$ cat src/rtl/conv_encoder_k3.sv
`timescale 1ns/1ps
// -----------------------------------------------------------------------------
// conv_encoder_k3
//   Rate-1/2, constraint-length-3 convolutional encoder. Each frame is
//   FRAME_LEN serial data bits. Every bit becomes one 2-bit symbol {g0,g1}.
//   Two zero tail bits follow the data, so the encoder always ends a frame in
//   state 0. The Viterbi traceback downstream depends on that final state.
//
// Parameters
//   FRAME_LEN  data bits per frame, 1..255 (tail not included)
//   G0         generator for sym_o[1]; bit2=u, bit1=s1, bit0=s2
//   G1         generator for sym_o[0]; same tap mapping
//
// Ports
//   clk, rst        rising-edge clock, asynchronous active-high reset
//   start_i         opens a frame when idle; ignored at any other time
//   din_valid_i/din_i/din_ready_o   serial data bit handshake
//   sym_valid_o/sym_o/sym_ready_i   coded symbol handshake
//   sym_last_o      marks the second tail symbol of the frame
//   busy_o          frame in progress (from start until last symbol accepted)
//   frame_done_o    one-cycle pulse when the last symbol is accepted
//   sym_cnt_o       (only with CONV_ENC_SYMCNT_EN) saturating count of
//                   symbols transferred since reset
//
// Build option
//   CONV_ENC_SYMCNT_EN  adds the sym_cnt_o port and its counter
// -----------------------------------------------------------------------------
module conv_encoder_k3 #(
    parameter int unsigned FRAME_LEN = 16,
    parameter logic [2:0]  G0        = 3'b111,
    parameter logic [2:0]  G1        = 3'b101
) (
    input  logic        clk,
    input  logic        rst,
    input  logic        start_i,
    input  logic        din_valid_i,
    input  logic        din_i,
    output logic        din_ready_o,
    output logic        sym_valid_o,
    output logic [1:0]  sym_o,
    input  logic        sym_ready_i,
    output logic        sym_last_o,
    output logic        busy_o,
    output logic        frame_done_o
`ifdef CONV_ENC_SYMCNT_EN
    ,
    output logic [15:0] sym_cnt_o
`endif
);

    typedef enum logic [1:0] {IDLE, DATA, TAIL, DRAIN} state_t;

    localparam logic [7:0] LAST_DATA = 8'(FRAME_LEN - 1);

    state_t     state, state_nx;
    logic [7:0] cnt, cnt_nx;
    logic [1:0] sreg, sreg_nx;     // {s1,s2}
    logic       out_free;
    logic       sym_xfer;
    logic       enc_en;
    logic       enc_u;
    logic       enc_last;
    logic [2:0] taps;

    // The output register can accept a new symbol when it is empty, or when
    // its current symbol leaves during this cycle.
    assign out_free = !sym_valid_o || sym_ready_i;
    assign sym_xfer = sym_valid_o && sym_ready_i;
    assign taps     = {enc_u, sreg};
    assign busy_o   = (state != IDLE);

    always_comb begin
        state_nx     = state;
        cnt_nx       = cnt;
        sreg_nx      = sreg;
        enc_en       = 1'b0;
        enc_u        = 1'b0;
        enc_last     = 1'b0;
        din_ready_o  = 1'b0;
        frame_done_o = 1'b0;
        case (state)
            IDLE: begin
                if (start_i) begin
                    state_nx = DATA;
                    cnt_nx   = 8'd0;
                    sreg_nx  = 2'b00;
                end
            end
            DATA: begin
                din_ready_o = out_free;
                if (din_valid_i && out_free) begin
                    enc_en = 1'b1;
                    enc_u  = din_i;
                    if (cnt == LAST_DATA) begin
                        state_nx = TAIL;
                        cnt_nx   = 8'd0;
                    end else begin
                        cnt_nx = cnt + 8'd1;
                    end
                end
            end
            TAIL: begin
                // The tail is encoded only when the output register has room,
                // so backpressure stalls the tail in the same way as the data.
                if (out_free) begin
                    enc_en = 1'b1;
                    cnt_nx = cnt + 8'd1;
                    if (cnt == 8'd1) begin
                        enc_last = 1'b1;
                        state_nx = DRAIN;
                    end
                end
            end
            DRAIN: begin
                // The only symbol left in the register is the last one.
                if (sym_xfer) begin
                    frame_done_o = 1'b1;
                    state_nx     = IDLE;
                end
            end
            default: state_nx = IDLE;
        endcase
        if (enc_en)
            sreg_nx = {enc_u, sreg[1]};
    end

    always_ff @(posedge clk or posedge rst) begin
        if (rst) begin
            state <= IDLE;
            cnt   <= 8'd0;
            sreg  <= 2'b00;
        end else begin
            state <= state_nx;
            cnt   <= cnt_nx;
            sreg  <= sreg_nx;
        end
    end

    // Output register. If no new symbol is written, the current symbol is
    // held until it is accepted.
    always_ff @(posedge clk or posedge rst) begin
        if (rst) begin
            sym_valid_o <= 1'b0;
            sym_o       <= 2'b00;
            sym_last_o  <= 1'b0;
        end else if (enc_en) begin
            sym_valid_o <= 1'b1;
            sym_o       <= {^(G0 & taps), ^(G1 & taps)};
            sym_last_o  <= enc_last;
        end else if (sym_ready_i) begin
            sym_valid_o <= 1'b0;
            sym_last_o  <= 1'b0;
        end
    end

`ifdef CONV_ENC_SYMCNT_EN
    always_ff @(posedge clk or posedge rst) begin
        if (rst)
            sym_cnt_o <= 16'd0;
        else if (sym_xfer && (sym_cnt_o != 16'hFFFF))
            sym_cnt_o <= sym_cnt_o + 16'd1;
    end
`endif

endmodule
$ cat config.mk
export PLATFORM = asap7
export DESIGN_NAME = conv_encoder_k3
export DESIGN_NICKNAME = d
export VERILOG_FILES = /design/src/rtl/conv_encoder_k3.sv
export SDC_FILE = /design/constraint.sdc
export NUM_CORES = 1
export LEC_CHECK = 0
export ABC_AREA = 1
export BUFFER_PORTS_ARGS = -buffer_cell BUFx2_ASAP7_75t_R
export CELL_PAD_IN_SITES_DETAIL_PLACEMENT = 1
export CELL_PAD_IN_SITES_GLOBAL_PLACEMENT = 1
export CORE_ASPECT_RATIO = 1.2
export CORE_MARGIN = 1.5
export CORE_UTILIZATION = 46
export CORNER = BC
export DETAILED_ROUTE_END_ITERATION = 10
export HOLD_SLACK_MARGIN = 2.0
export PLACE_DENSITY = 0.88
export SLEW_MARGIN = 5
export SYNTH_ARGS = -nofsm -noshare
export SYNTH_HDL_FRONTEND = slang
export SYNTH_SLANG_ARGS = --single-unit
export TNS_END_PERCENT = 1
$ cat constraint.sdc
# times in ps, capacitances in fF
create_clock -name clk -period 220 [get_ports clk]
set_clock_uncertainty 15 [all_clocks]
set_input_delay 33 -clock clk [delete_from_list [all_inputs] [get_ports clk]]
set_output_delay 33 -clock clk [all_outputs]
set_load 0.5 [all_outputs]
$ cat asap7_excerpts/config.mk
# Some lines of asap7/config.mk
# A value set with ?= is a default, which the design's own settings replace.
export DONT_USE_CELLS          = *x1p*_ASAP7* *xp*_ASAP7*
export DONT_USE_CELLS          += SDF* ICG*
export MIN_ROUTING_LAYER       ?= M2
export MIN_CLK_ROUTING_LAYER   ?= M4
export MAX_ROUTING_LAYER       ?= M7
$ cat asap7_excerpts/tech.lef
# Some lines of asap7/lef/asap7_tech_1x_201209.lef
LAYER M1
  TYPE ROUTING ;
  DIRECTION VERTICAL ;
  PITCH 0.036 ;
  WIDTH 0.018 ;
END M1
LAYER M2
  TYPE ROUTING ;
  DIRECTION HORIZONTAL ;
  WIDTH 0.018 ;
  PITCH 0.045 0.036 ;
END M2
LAYER M3
  TYPE ROUTING ;
  DIRECTION VERTICAL ;
  PITCH 0.036 ;
  WIDTH 0.018 ;
END M3
LAYER M4
  TYPE ROUTING ;
  DIRECTION HORIZONTAL ;
  PITCH 0.048 ;
  WIDTH 0.024 ;
END M4
LAYER M5
  TYPE ROUTING ;
  DIRECTION VERTICAL ;
  PITCH 0.048 ;
  WIDTH 0.024 ;
END M5
LAYER M6
  TYPE ROUTING ;
  DIRECTION HORIZONTAL ;
  PITCH 0.064 ;
  WIDTH 0.032 ;
END M6
LAYER M7
  TYPE ROUTING ;
  DIRECTION VERTICAL ;
  PITCH 0.064 ;
  WIDTH 0.032 ;
  TYPE ROUTING ;
  DIRECTION VERTICAL ;
END M7
# Some lines of asap7/lef/asap7sc7p5t_28_R_1x_220121a.lef
SITE asap7sc7p5t
  CLASS CORE ;
  SIZE 0.054 BY 0.270 ;
END asap7sc7p5t
$ cat asap7_excerpts/setRC.tcl
# Some lines of asap7/setRC.tcl
# kohm/um and fF/um, for estimates until the routed wires are extracted.
set_layer_rc -layer M2 -resistance 4.62311E-02 -capacitance 1.84542E-01
set_layer_rc -layer M3 -resistance 3.63251E-02 -capacitance 1.53955E-01
set_layer_rc -layer M4 -resistance 2.03083E-02 -capacitance 1.89434E-01
set_layer_rc -layer M5 -resistance 1.93005E-02 -capacitance 1.71593E-01
set_layer_rc -layer M6 -resistance 1.18619E-02 -capacitance 1.76146E-01
set_layer_rc -layer M7 -resistance 1.25311E-02 -capacitance 1.47030E-01
set_wire_rc -signal -resistance 3.23151E-02 -capacitance 1.73323E-01
set_wire_rc -clock -resistance 5.13971E-02 -capacitance 1.44549E-01
$ cat asap7_excerpts/cells.lib
/* Parts of the Liberty data used for synthesis and timing (excerpt, values as in the source).
   Cells: for some kinds of gate, the type with the most instances after synthesis (run 1). It also
   covers part of the worst setup path after synthesis (run 1). Some of that path's arcs have their
   delay table, in full. Where several tables fit an arc's edges, the slowest sets its delay; tables
   that set no delay on this path are left out. All files have the units and conditions of the
   first. Other cells, attributes and tables are omitted. */
/* asap7/lib/NLDM/asap7sc7p5t_INVBUF_RVT_FF_nldm_220122.lib.gz */
library (asap7sc7p5t_INVBUF_RVT_FF_nldm_211120) {
  delay_model : table_lookup;
  capacitive_load_unit (1,ff);
  leakage_power_unit : "1pW";
  time_unit : "1ps";
  voltage_unit : "1V";
  input_threshold_pct_fall : 50;
  input_threshold_pct_rise : 50;
  nom_temperature : 0;
  nom_voltage : 0.77;
  output_threshold_pct_fall : 50;
  output_threshold_pct_rise : 50;
  slew_lower_threshold_pct_fall : 10;
  slew_lower_threshold_pct_rise : 10;
  slew_upper_threshold_pct_fall : 90;
  slew_upper_threshold_pct_rise : 90;
  operating_conditions (PVT_0P77V_0C) {
    process : 1;
    temperature : 0;
    voltage : 0.77;
  }
  cell (INVx1_ASAP7_75t_R) {
    area : 0.04374;
    leakage_power () {
      value : 32.6162;
    }
    pin (Y) {
      direction : output;
      function : "!A";
    }
    pin (A) {
      direction : input;
      capacitance : 0.683716;
    }
  }
}
/* asap7/lib/NLDM/asap7sc7p5t_OA_RVT_FF_nldm_211120.lib.gz */
library (asap7sc7p5t_OA_RVT_FF_nldm_211120) {
  lu_table_template (delay_template_7x7_x1) {
    variable_1 : input_net_transition;
    variable_2 : total_output_net_capacitance;
  }
  cell (OAI21x1_ASAP7_75t_R) {
    area : 0.11664;
    leakage_power () {
      value : 91.5746;
    }
    pin (Y) {
      direction : output;
      function : "(!A1 * !A2) + (!B)";
    }
    pin (A1) {
      direction : input;
      capacitance : 1.23921;
    }
    pin (A2) {
      direction : input;
      capacitance : 1.07892;
    }
    pin (B) {
      direction : input;
      capacitance : 1.37889;
    }
  }
  cell (OAI22x1_ASAP7_75t_R) {
    area : 0.1458;
    pin (Y) {
      direction : output;
      function : "(!A1 * !A2) + (!B1 * !B2)";
      timing () {
        related_pin : "A1";
        timing_sense : negative_unate;
        timing_type : combinational;
        when : "(!A2 * B1 * !B2)";
        cell_fall (delay_template_7x7_x1) {
          index_1 ("5, 10, 20, 40, 80, 160, 320");
          index_2 ("0.72, 1.44, 2.88, 5.76, 11.52, 23.04, 46.08");
          values ( \
            "7.29042, 8.77998, 11.6962, 17.4649, 28.9556, 51.8718, 97.6971", \
            "8.78707, 10.2902, 13.203, 18.9546, 30.3749, 53.3849, 99.1341", \
            "11.0838, 12.966, 16.2513, 22.0243, 33.4222, 56.2896, 102.191", \
            "14.056, 16.469, 20.8123, 27.9176, 39.7376, 62.8202, 108.497", \
            "17.723, 20.8961, 26.506, 35.8125, 51.0506, 75.2726, 120.5", \
            "22.2372, 26.2624, 33.7422, 45.9198, 65.6143, 97.016, 146.374", \
            "27.7247, 33.0916, 42.5134, 58.3255, 84.2271, 125.491, 188.646" \
          );
        }
      }
    }
    pin (A1) {
      direction : input;
      capacitance : 1.19764;
    }
    pin (A2) {
      direction : input;
      capacitance : 1.33519;
    }
    pin (B1) {
      direction : input;
      capacitance : 1.10439;
    }
    pin (B2) {
      direction : input;
      capacitance : 1.24926;
    }
  }
}
/* asap7/lib/NLDM/asap7sc7p5t_SIMPLE_RVT_FF_nldm_211120.lib.gz */
library (asap7sc7p5t_SIMPLE_RVT_FF_nldm_250407) {
  lu_table_template (delay_template_7x7) {
    variable_1 : input_net_transition;
    variable_2 : total_output_net_capacitance;
  }
  cell (NAND2x1_ASAP7_75t_R) {
    area : 0.08748;
    cell_leakage_power : 73.0228;
    leakage_power () {
      value : 73.0228;
    }
    pin (Y) {
      direction : output;
      function : "(!A) + (!B)";
    }
    pin (A) {
      direction : input;
      capacitance : 1.07898;
    }
    pin (B) {
      direction : input;
      capacitance : 1.08055;
    }
  }
  cell (NOR2x1_ASAP7_75t_R) {
    area : 0.08748;
    cell_leakage_power : 45.8729;
    leakage_power () {
      value : 45.8729;
    }
    pin (Y) {
      direction : output;
      function : "(!A * !B)";
      timing () {
        related_pin : "B";
        timing_sense : negative_unate;
        timing_type : combinational;
        cell_rise (delay_template_7x7) {
          index_1 ("5, 10, 20, 40, 80, 160, 320");
          index_2 ("0.72, 1.44, 2.88, 5.76, 11.52, 23.04, 46.08");
          values ( \
            "5.97304, 7.93538, 11.7201, 19.1487, 33.8854, 63.3077, 122.093", \
            "7.35075, 9.4301, 13.2457, 20.7021, 35.4657, 64.9064, 123.721", \
            "9.11875, 11.9025, 16.3684, 23.8618, 38.6546, 68.128, 126.977", \
            "11.4874, 15.1058, 20.9371, 30.0901, 45.1159, 74.5354, 133.43", \
            "14.5919, 19.3293, 27.0275, 39.0425, 57.5385, 87.6138, 146.398", \
            "18.7822, 24.9336, 34.8863, 50.7146, 75.1764, 112.421, 172.605", \
            "24.3169, 32.3296, 45.2711, 65.9873, 98.0907, 147.468, 222.148" \
          );
        }
      }
    }
    pin (A) {
      direction : input;
      capacitance : 1.08944;
    }
    pin (B) {
      direction : input;
      capacitance : 1.10419;
    }
  }
}
/* asap7/lib/NLDM/asap7sc7p5t_SEQ_RVT_FF_nldm_220123.lib */
library (asap7sc7p5t_SEQ_RVT_FF_nldm_220123) {
  lu_table_template (delay_template_7x7) {
    variable_1 : input_net_transition;
    variable_2 : total_output_net_capacitance;
  }
  cell (DFFASRHQNx1_ASAP7_75t_R) {
    area : 0.37908;
    leakage_power () {
      value : 190.671;
    }
    pin (QN) {
      direction : output;
      function : "IQN";
      timing () {
        related_pin : "CLK";
        timing_sense : non_unate;
        timing_type : rising_edge;
        cell_fall (delay_template_7x7) {
          index_1 ("5, 10, 20, 40, 80, 160, 320");
          index_2 ("0.72, 1.44, 2.88, 5.76, 11.52, 23.04, 46.08");
          values ( \
            "36.5224, 40.4407, 46.7566, 56.3899, 71.9257, 99.6584, 153.253", \
            "38.0546, 41.9779, 48.2945, 57.9249, 73.4601, 101.169, 154.744", \
            "40.8568, 44.7739, 51.0991, 60.73, 76.2625, 103.966, 157.508", \
            "45.0069, 48.9207, 55.2367, 64.8754, 80.4174, 108.155, 161.747", \
            "50.5199, 54.4289, 60.7485, 70.3828, 85.9414, 113.695, 167.257", \
            "57.7569, 61.6462, 67.9493, 77.5765, 93.1119, 120.851, 174.49", \
            "66.8251, 70.6945, 76.9778, 86.5942, 102.135, 129.85, 183.41" \
          );
        }
      }
    }
    pin (CLK) {
      direction : input;
      capacitance : 0.503152;
    }
    pin (D) {
      direction : input;
      capacitance : 0.623429;
    }
    pin (RESETN) {
      direction : input;
      capacitance : 0.802909;
    }
    pin (SETN) {
      direction : input;
      capacitance : 1.16446;
    }
    ff (IQN,IQNN) {
      clear : "!SETN";
      clocked_on : "CLK";
      next_state : "!D";
      preset : "!RESETN";
    }
  }
}
=== The excerpt's cells in the synthesized netlist (run 1) ===
{| class="wikitable"
|+ Instances and area
! library cell !! number !! area (um^2)
|-
| INVx1 || 24 || 1.050
|-
| NAND2x1 || 21 || 1.837
|-
| DFFASRHQNx1 || 16 || 6.065
|-
| NOR2x1 || 14 || 1.225
|-
| OAI21x1 || 8 || 0.933
|-
| OAI22x1 || 1 || 0.146
|-
| other types (17) || 44 || 5.103
|-
| all cells || 128 || 16.359
|}

=== Worst setup path after synthesis (run 1), arc by arc ===
Ideal clock, no wire load.

* Kind: reg-to-reg
* Launch clock arrival: 0.0 ps

{| class="wikitable"
|+ Arcs
! library cell !! pins !! transitions !! slew at the input (ps) !! load (fF) !! cell delay (ps)
|-
| DFFASRHQNx1 || CLK -> QN || rise -> fall || 0.0 || 6.78 || 57.6
|-
| INVx2 || A -> Y || fall -> rise || 45.1 || 4.65 || 19.6
|-
| NAND2x2 || B -> Y || rise -> fall || 24.1 || 6.37 || 15.4
|-
| NAND2x2 || B -> Y || fall -> rise || 22.1 || 4.27 || 15.6
|-
| AOI21x1 || A1 -> Y || rise -> fall || 19.9 || 9.60 || 28.6
|-
| NOR2x1 || B -> Y || fall -> rise || 47.6 || 2.48 || 20.4
|-
| OAI22x1 || A1 -> Y || rise -> fall || 26.9 || 2.22 || 16.1
|-
| NOR2x2 || B -> Y || fall -> rise || 22.2 || 0.62 || 7.9
|}

* Arrival: 181.3 ps
* Required time: 190.0 ps
* Path slack: 8.8 ps

==> flow_metrics.tcl, run 1 <==
set metrics [dict create \
    cts_buffers 3 \
    synth_area_um2 16.36 \
    cts_sinks 16 \
    critPathArrivalTime_ps 167 \
    first_pass_iters 2 \
    worstMarginPinSlew_ps 97.00 \
    fin_tns_setup_ps 0 \
    max_slew_margin 0.6969 \
    ioPinCount 13 \
    cp-start-kind "flip-flop" \
    cts_buffer_depth 2 \
    timing.final.hold_violations 0 \
    grt_pass1_vias 1155 \
    htree_num_levels 1 \
    grt_max_degree 17 \
    detail-route-antenna-nets 0 \
    rows 23 \
    drive_above_1_share 0.2606 \
    final_max_slew_viol_count 0 \
    synth_cell_types 23 \
    syn_area_per_cell_um2 0.1278 \
    crit_required_ps 172 \
    critical_path_class "reg2out" \
    start_util 0.4878 \
    wire_per_inst_um 1.493 \
    root_buffer "BUFx2" \
    n_antenna_cell 0 \
    viasPerCell 5.365 \
    drc 0 \
    dp_hpwl_um 269.6 \
    critPathSlowestCell "DFFASRHQNx1" \
    crit_path_end_kind "output port" \
    fin_crit_sh 0.9783 \
    num_vias 1132 \
    power_mw 0.7073 \
    num-nets-final 172 \
    grt_pass1_wl_um 514 \
    synth_seq_cells 16 \
    crit_path_max_fanout 5 \
    postSynthCellCount 128 \
    core_um2 33.53 \
    layout_setup_ws_ps 4.774 \
    final_core_util 0.6048 \
    setup_viol 0 \
    die_w_um 8.443 \
    max_freq_mhz 4646 \
    port_buffers 12 \
    power-per-cell-area_mw_per_mm2 34880 \
    clkTransAtPathRegs_ps 22 \
    drv_cap 0 \
    clock_latency_ps 33 \
    status "completed" \
    grt_overflow 0 \
    post-place-ws_ps 14.67 \
    hold_buffers 0 \
    hp-class "in2async" \
    ys_warn_count 1 \
    die_y_um 9.532 \
    p_leak_nw 9.820 \
    cp_slowest_stage_delay_ps 64 \
    rsz0062_at_grt "no" \
    grtUsageTotal 0.05035 \
    path_cells "INVx2 -> BUFx6f -> AND4x2 -> BUFx3" \
    routed_wl_um 315 \
    synth-seq-area-share 0.3708 \
    vdd_drop_max_mv 15.78 \
    dieArea_um2 80.48 \
    drt_iter0_drc 5 \
    areaGrowthSynthToFinish_pct 23.97 \
    gp_congestion 0.4840 \
    cts_tree "done" \
    period_minus_slack_ps 215.2 \
]
## worst max-delay path: cells and delay by family, from the launching register on
kind                   cells  cell delay, ps
DFF                        1              64
buffers and inverters      3              45
and+or+nand+nor            1              24
## placed cells by master, fill, tap and decap left out, drive strengths merged, types with 2 or more instances in the layout
master     netlist  layout
INV             27      27
NOR2            19      19
AND2             4       4
OA21             3       3
DFFASRHQN       16      16
BUF              0      22
AND4             2       2
NAND3            4       4
OAI21            8       8
NOR3             2       2
AO21             6       6
AOI21            6       6
NAND2           24      24
TIEHI            1      16
## sequential cells by signal, summed over array words and instances (netlist names)
name         flops
sreg             2
sym_last_o       1
sym_valid_o      1
sym_o            2
state            2
cnt              8
## per-stage QoR
step           area (um^2)  instances  hold slack (ps)
5_1_grt              20.28        211            8.159
3_5_place_dp         19.76        207            33.73
2_1_floorplan        17.01        143            25.01
3_3_place_gp         19.76        207            32.83
4_1_cts              20.15        211            5.257
6_report             20.28        211            4.452
## report_power, final
part | switching, mW | internal, mW | total, mW | leakage [nW]
combinational | 0.273 | 0.181 | 0.454 | 7.81
clock | 0.0358 | 0.0389 | 0.0747 | 0.283
sequential | 0.0370 | 0.142 | 0.179 | 1.73
total | 0.346 | 0.361 | 0.707 | 9.82
## cells by family (layout without fill, tap and decap cells)
group | Yosys count | count (layout) | synth area share
other | 1 | 16 | 0.002674
AND/OR/NAND/NOR | 56 | 56 | 0.3574
AO/OA/AOI/OAI | 27 | 27 | 0.1845
buffers and inverters | 27 | 49 | 0.07487
XOR/XNOR | 1 | 1 | 0.009804
flip-flops | 16 | 16 | 0.3708
## layer usage
layer,up-vias,wire (um),GRT usage
M1,456,-,-
M2,643,117,0.09605
M3,24,175,0.1175
M4,9,14,0.01204
M5,0,7,0.01512
M6,0,0,0
M7,-,0,0
## Yosys cell counts, drive strengths merged
cell       number  area (um^2)
OA211           1       0.1166
AOI21           6       0.6998
AND4            2       0.2187
NOR3            2       0.3208
TIEHI           1      0.04374
AO21            6       0.5249
NAND2          24        2.274
AND3            1      0.08748
AND2            4       0.3499
INV            27        1.225
DFFASRHQN      16        6.065
XOR2            1       0.1604
OA21            3       0.3062
OAI22           1       0.1458
NOR2           19        1.954
AOI211          1       0.1750
OAI21           8       0.9331
AO32            1       0.1166
NAND3           4       0.6415
## timing repair
item / in CTS / in global routing
resized for setup: 0 / 4
setup buffers: 0 / 0
endpoints found under the setup margin: 0 / 1
## cell type report
class,count,area (um^2)
clock buffers,4,0.3937
fillers,267,13.25
inverters,27,1.225
multi-input cells,84,9.025
flip-flops and latches,16,6.065
well taps,46,1.341
tie cells,16,0.6998
repair buffers,18,1.531
## final timing paths
path | startpoint | to | cells past startpoint | slack, ps
max | state[0] | frame_done_o | 4 | 5
min | rst | sreg[1] | 2 | 4
max reg2reg | state[0] | cnt[2] | 6 | 10
min reg2reg | sym_last_o | sym_last_o | 2 | 34
max in group asynchronous | rst | cnt[2] | 2 | 167
min in group clk | din_i | sreg[1] | 4 | 16
(Power assumes the default switching activity.)
==> run 2, diff against run 1 <==
Settings changed: ABC_CLOCK_PERIOD_IN_PS set to 220, PLACE_DENSITY 0.88 to 0.89.
==> run 2 against run 1 <==
Net effect:
- critical path depth did not move
- die area did not move
- sequential share of layout area rose by 0.065 points
==> flow_metrics.tcl, run 2 (synthesis gave the netlist of run 1 again) <==
set metrics [dict create \
    status "completed" \
    dp_hpwl_um 270.1 \
    drive_above_1_share 0.2651 \
    num_vias 1145 \
    clock_latency_ps 32 \
    drc 0 \
    place_inst 207 \
    drt_iter0_drc 15 \
    clkTransAtPathRegs_ps 22 \
    cts_buffer_depth 2 \
    port_buffers 12 \
    setup_viol 0 \
    first_pass_iters 3 \
    r2r_start "state[0]" \
    root_buffer "BUFx2" \
    ioPinCount 13 \
    start_util 0.4878 \
    timing.final.hold_violations 0 \
    drv_cap 0 \
    viasPerCell 5.401 \
    wire_per_inst_um 1.524 \
    dieArea_um2 80.48 \
    hold_buffers 0 \
    period_minus_slack_ps 214.6 \
    rr_endpoint "cnt[5]" \
    cts_buffers 3 \
    max_freq_mhz 4660 \
    areaGrowthSynthToFinish_pct 23.71 \
    fin_cells 212 \
    grt_overflow 0 \
    post-place-ws_ps 12.33 \
    grt_max_degree 17 \
    layout_setup_ws_ps 5.424 \
    grt_pass1_wl_um 548 \
    power-per-cell-area_mw_per_mm2 34750 \
    power_mw 0.7032 \
    rr_worst_depth 7 \
    routed_wl_um 323 \
    grtUsageTotal 0.05349 \
    critPathArrivalTime_ps 167 \
    gp_congestion 0.4824 \
    num-nets-final 173 \
    crit_path_max_fanout 5 \
    fin_crit_sh 0.9753 \
    htree_num_levels 1 \
    grt_pass1_vias 1179 \
    m4WireLength_um 12 \
    rows 23 \
    cp-start-kind "flip-flop" \
    die_w_um 8.443 \
    path_cells "INVx2 -> BUFx3 -> AND4x2 -> BUFx2" \
    crit_required_ps 172 \
    cts_sinks 16 \
    r2r_setup_slack_ps 12 \
    critPathSlowestCell "DFFASRHQNx1" \
    final_core_util 0.6035 \
    final_cell_mix "INVx1 (24), NAND2x1 (21), DFFASRHQNx1 (16), TIEHIx1 (16), BUFx2 (15)" \
    n_antenna_cell 0 \
    hp-class "in2async" \
    mostFrequentLayoutCell "INVx1" \
    core_um2 33.53 \
    critical_path_class "reg2out" \
    final_cell_area_um2 20.24 \
    rsz0062_at_grt "no" \
    vdd_drop_max_mv 16.09 \
    largest_register_ffs 8 \
    cts_tree "done" \
    worstMarginPinSlew_ps 102.9 \
    max_slew_margin 0.6784 \
    final_max_slew_viol_count 0 \
    p_leak_nw 9.710 \
    crit_path_end_kind "output port" \
    cp_slowest_stage_delay_ps 63 \
    hold_slack_ps 4.227 \
    wl_m2_um 117 \
    postPlaceCellArea_um2 19.76 \
    regMostFlops "cnt" \
    wl_m3_um 183 \
    fin_tns_setup_ps 0 \
    die_y_um 9.532 \
    detail-route-antenna-nets 0 \
]
## run 2: cell count changes in the layout (fill, tap and decap cells not counted)
| cell | change |
|---|---|
| BUFx3 | +2 |
| BUFx6f | -2 |
| BUFx2 | +1 |
## run 2: critical path: cells and delay by family, from the launching register on
kind,cells,cell delay [ps]
buffers and inverters,3,46
AND/OR/NAND/NOR,1,24
flip-flops,1,63
## run 2: worst max path at each step
stage | startpoint | slack [ps] | cells after the start | to
floorplan | state[0] | 9 | 7 | cnt[5]
global placement | state[0] | 17 | 7 | cnt[5]
detailed placement | state[0] | 12 | 7 | cnt[5]
CTS | state[0] | 2 | 4 | frame_done_o
global route | state[0] | 1 | 4 | frame_done_o
finish | state[0] | 5 | 4 | frame_done_o
## run 2: power by group
part	switching, mW	internal (mW)	total, mW
registers	0.0360	0.142	0.178
logic	0.273	0.177	0.450
clock network	0.0364	0.0389	0.0753
## run 2: per-layer routing
metal  vias to the layer above  part of all wire  GRT usage
M1                         458                 -          -
M2                         644              0.36     0.1040
M3                          34              0.57     0.1210
M4                           9             0.037    0.01099
M5                           0             0.031    0.02086
M6                           0                 0          0
M7                           -                 0          0
## run 2: final cells by class
class	instances	area (um^2)
multi-input combinational	84	9.025
tie	16	0.6998
sequential	16	6.065
clock buffer	4	0.3937
tap	46	1.341
fill	264	13.30
timing repair buffer	19	1.487
inverter	27	1.225
## run 2: what timing repair did
action / 4_1_cts / 5_1_grt
resized for setup: 0 / 0
setup endpoints to repair: 0 / 1
setup buffers: 0 / 1
hold endpoints to repair: 0 / 0
==> run 3, diff against run 2 <==
Settings changed: RECOVER_POWER set to 100.
==> run 3 against run 2 <==
Net effect:
- first-iteration DRC count is 33% higher
- cell count unchanged
- combinational power shrank 2%
- die area unchanged
- setup slack gained 0.95 ps
- maximum frequency rose by 0.45%
==> flow_metrics.tcl, run 3 (synthesis gave the netlist of run 1 again) <==
set metrics [dict create \
    first_pass_iters 3 \
    drv_cap 0 \
    m4WireLength_um 12 \
    rows 23 \
    power-per-cell-area_mw_per_mm2 34480 \
    setup_viol 0 \
    core_um2 33.53 \
    final_max_slew_viol_count 0 \
    detail-route-antenna-nets 0 \
    power_mw 0.6942 \
    cts_tree "done" \
    final_core_util 0.6004 \
    htree_num_levels 1 \
    die_w_um 8.443 \
    critical_path_class "reg2out" \
    wire_per_inst_um 1.528 \
    hp-class "in2async" \
    viasPerCell 5.358 \
    crit_path_end_kind "output port" \
    clock_latency_ps 32 \
    routed_wl_um 324 \
    grt_pass1_wl_um 548 \
    final_cell_mix "INVx1 (25), NAND2x1 (22), BUFx2 (17)" \
    drc 0 \
    grt_pass1_vias 1179 \
    cp_top_family "flip-flops" \
    largest_register_ffs 8 \
    wl_m3_um 183 \
    die_y_um 9.532 \
    status "completed" \
    n_antenna_cell 0 \
    fin_crit_sh 0.9710 \
    vdd_drop_max_mv 15.97 \
    ioPinCount 13 \
    timing.final.hold_violations 0 \
    dieArea_um2 80.48 \
    start_util 0.4878 \
    grt_max_degree 17 \
    gp_congestion 0.4824 \
    path_cells "INVx2 -> NAND2x1 -> BUFx3 -> NOR2x1 -> BUFx2" \
    dp_hpwl_um 270.1 \
    root_buffer "BUFx2" \
    place_inst 207 \
    areaGrowthSynthToFinish_pct 23.08 \
    grt_overflow 0 \
    period_minus_slack_ps 213.6 \
    max_freq_mhz 4681 \
    clkTransAtPathRegs_ps 22 \
    crit_required_ps 172 \
    regMostFlops "cnt" \
    drive_above_1_share 0.2530 \
    mostFrequentLayoutCell "INVx1" \
    cp-start-kind "flip-flop" \
    critPathBufInv 3 \
    r2r_start "state[0]" \
    rsz0062_at_grt "no" \
    p_leak_nw 9.564 \
    max_slew_margin 0.6786 \
    fin_tns_setup_ps 0 \
    worstMarginPinSlew_ps 102.8 \
    num_vias 1136 \
    cts_sinks 16 \
    cts_resized 0 \
    grtUsageTotal 0.05349 \
    cp_slowest_stage_delay_ps 63 \
    drt_iter0_drc 20 \
    crit_path_max_fanout 5 \
    wl_m2_um 118 \
    num-nets-final 173 \
    critPathArrivalTime_ps 166 \
    final_cell_area_um2 20.14 \
    fin_cells 212 \
    port_buffers 12 \
    cts_buffer_depth 2 \
    cts_buffers 3 \
    crit_start "state[0]" \
    critPathSlowestCell "DFFASRHQNx1" \
    postPlaceCellArea_um2 19.76 \
]
run 3: cell types whose count changed in the layout (fill, tap and decap cells not counted):
cell | before | now
BUFx3 | 7 | 5
NAND2x2 | 3 | 2
NAND2x1 | 21 | 22
BUFx2 | 15 | 17
INVx2 | 3 | 2
INVx1 | 24 | 25
run 3: worst paths after layout:
kind                          endpoint  cells past startpoint  slack, ps
setup / recovery           din_ready_o                      5          6
hold / removal                 sreg[1]                      2          5
setup reg to reg              sym_o[1]                      8         10
hold reg to reg             sym_last_o                      2         33
max in group asynchronous  sym_valid_o                      2        165
min in group clk               sreg[1]                      4         14
run 3: what timing repair did:
action,CTS,global route
setup buffers,0,1
setup endpoints to repair,0,1
hold buffers,0,0
run 3: layout make-up:
cell class	instances	area [um^2]
clock buffers	4	0.3937
multi-input cells	84	8.967
tie cells	16	0.6998
well taps	46	1.341
inverters	27	1.210
fillers	263	13.40
repair buffers	19	1.458
flip-flops and latches	16	6.065
run 3: per-stage QoR:
stage               hold WS (ps)  setup WS (ps)
detailed placement         33.35          12.33
floorplan                  25.01          8.758
global placement           32.78          17.17
CTS                        4.763          1.739
global route               7.280         0.9710
finish                     4.518          6.374
run 3: layer usage:
metal / vias up / share of wire / global-route usage
M7: - / 0 / 0
M6: 0 / 0 / 0
M5: 0 / 0.031 / 0.02086
M4: 9 / 0.037 / 0.01099
M3: 32 / 0.56 / 0.1210
M2: 637 / 0.36 / 0.1040
M1: 458 / - / -
run 3: worst reg2reg max path, stage delays in order, from the launching register on:
cell	delay [ps]
DFFASRHQNx1	63
INVx2	11
NAND2x1	16
NAND2x2	13
NAND2x1	22
INVx1	21
NAND2x1	19
NAND2x1	10
NAND2x1	9
run 3: where the power goes:
part           total (mW)  internal [mW]  switching, mW
Sequential          0.178          0.142         0.0361
Clock              0.0752         0.0389         0.0364
Combinational       0.441          0.172          0.269
Total               0.694          0.353          0.342
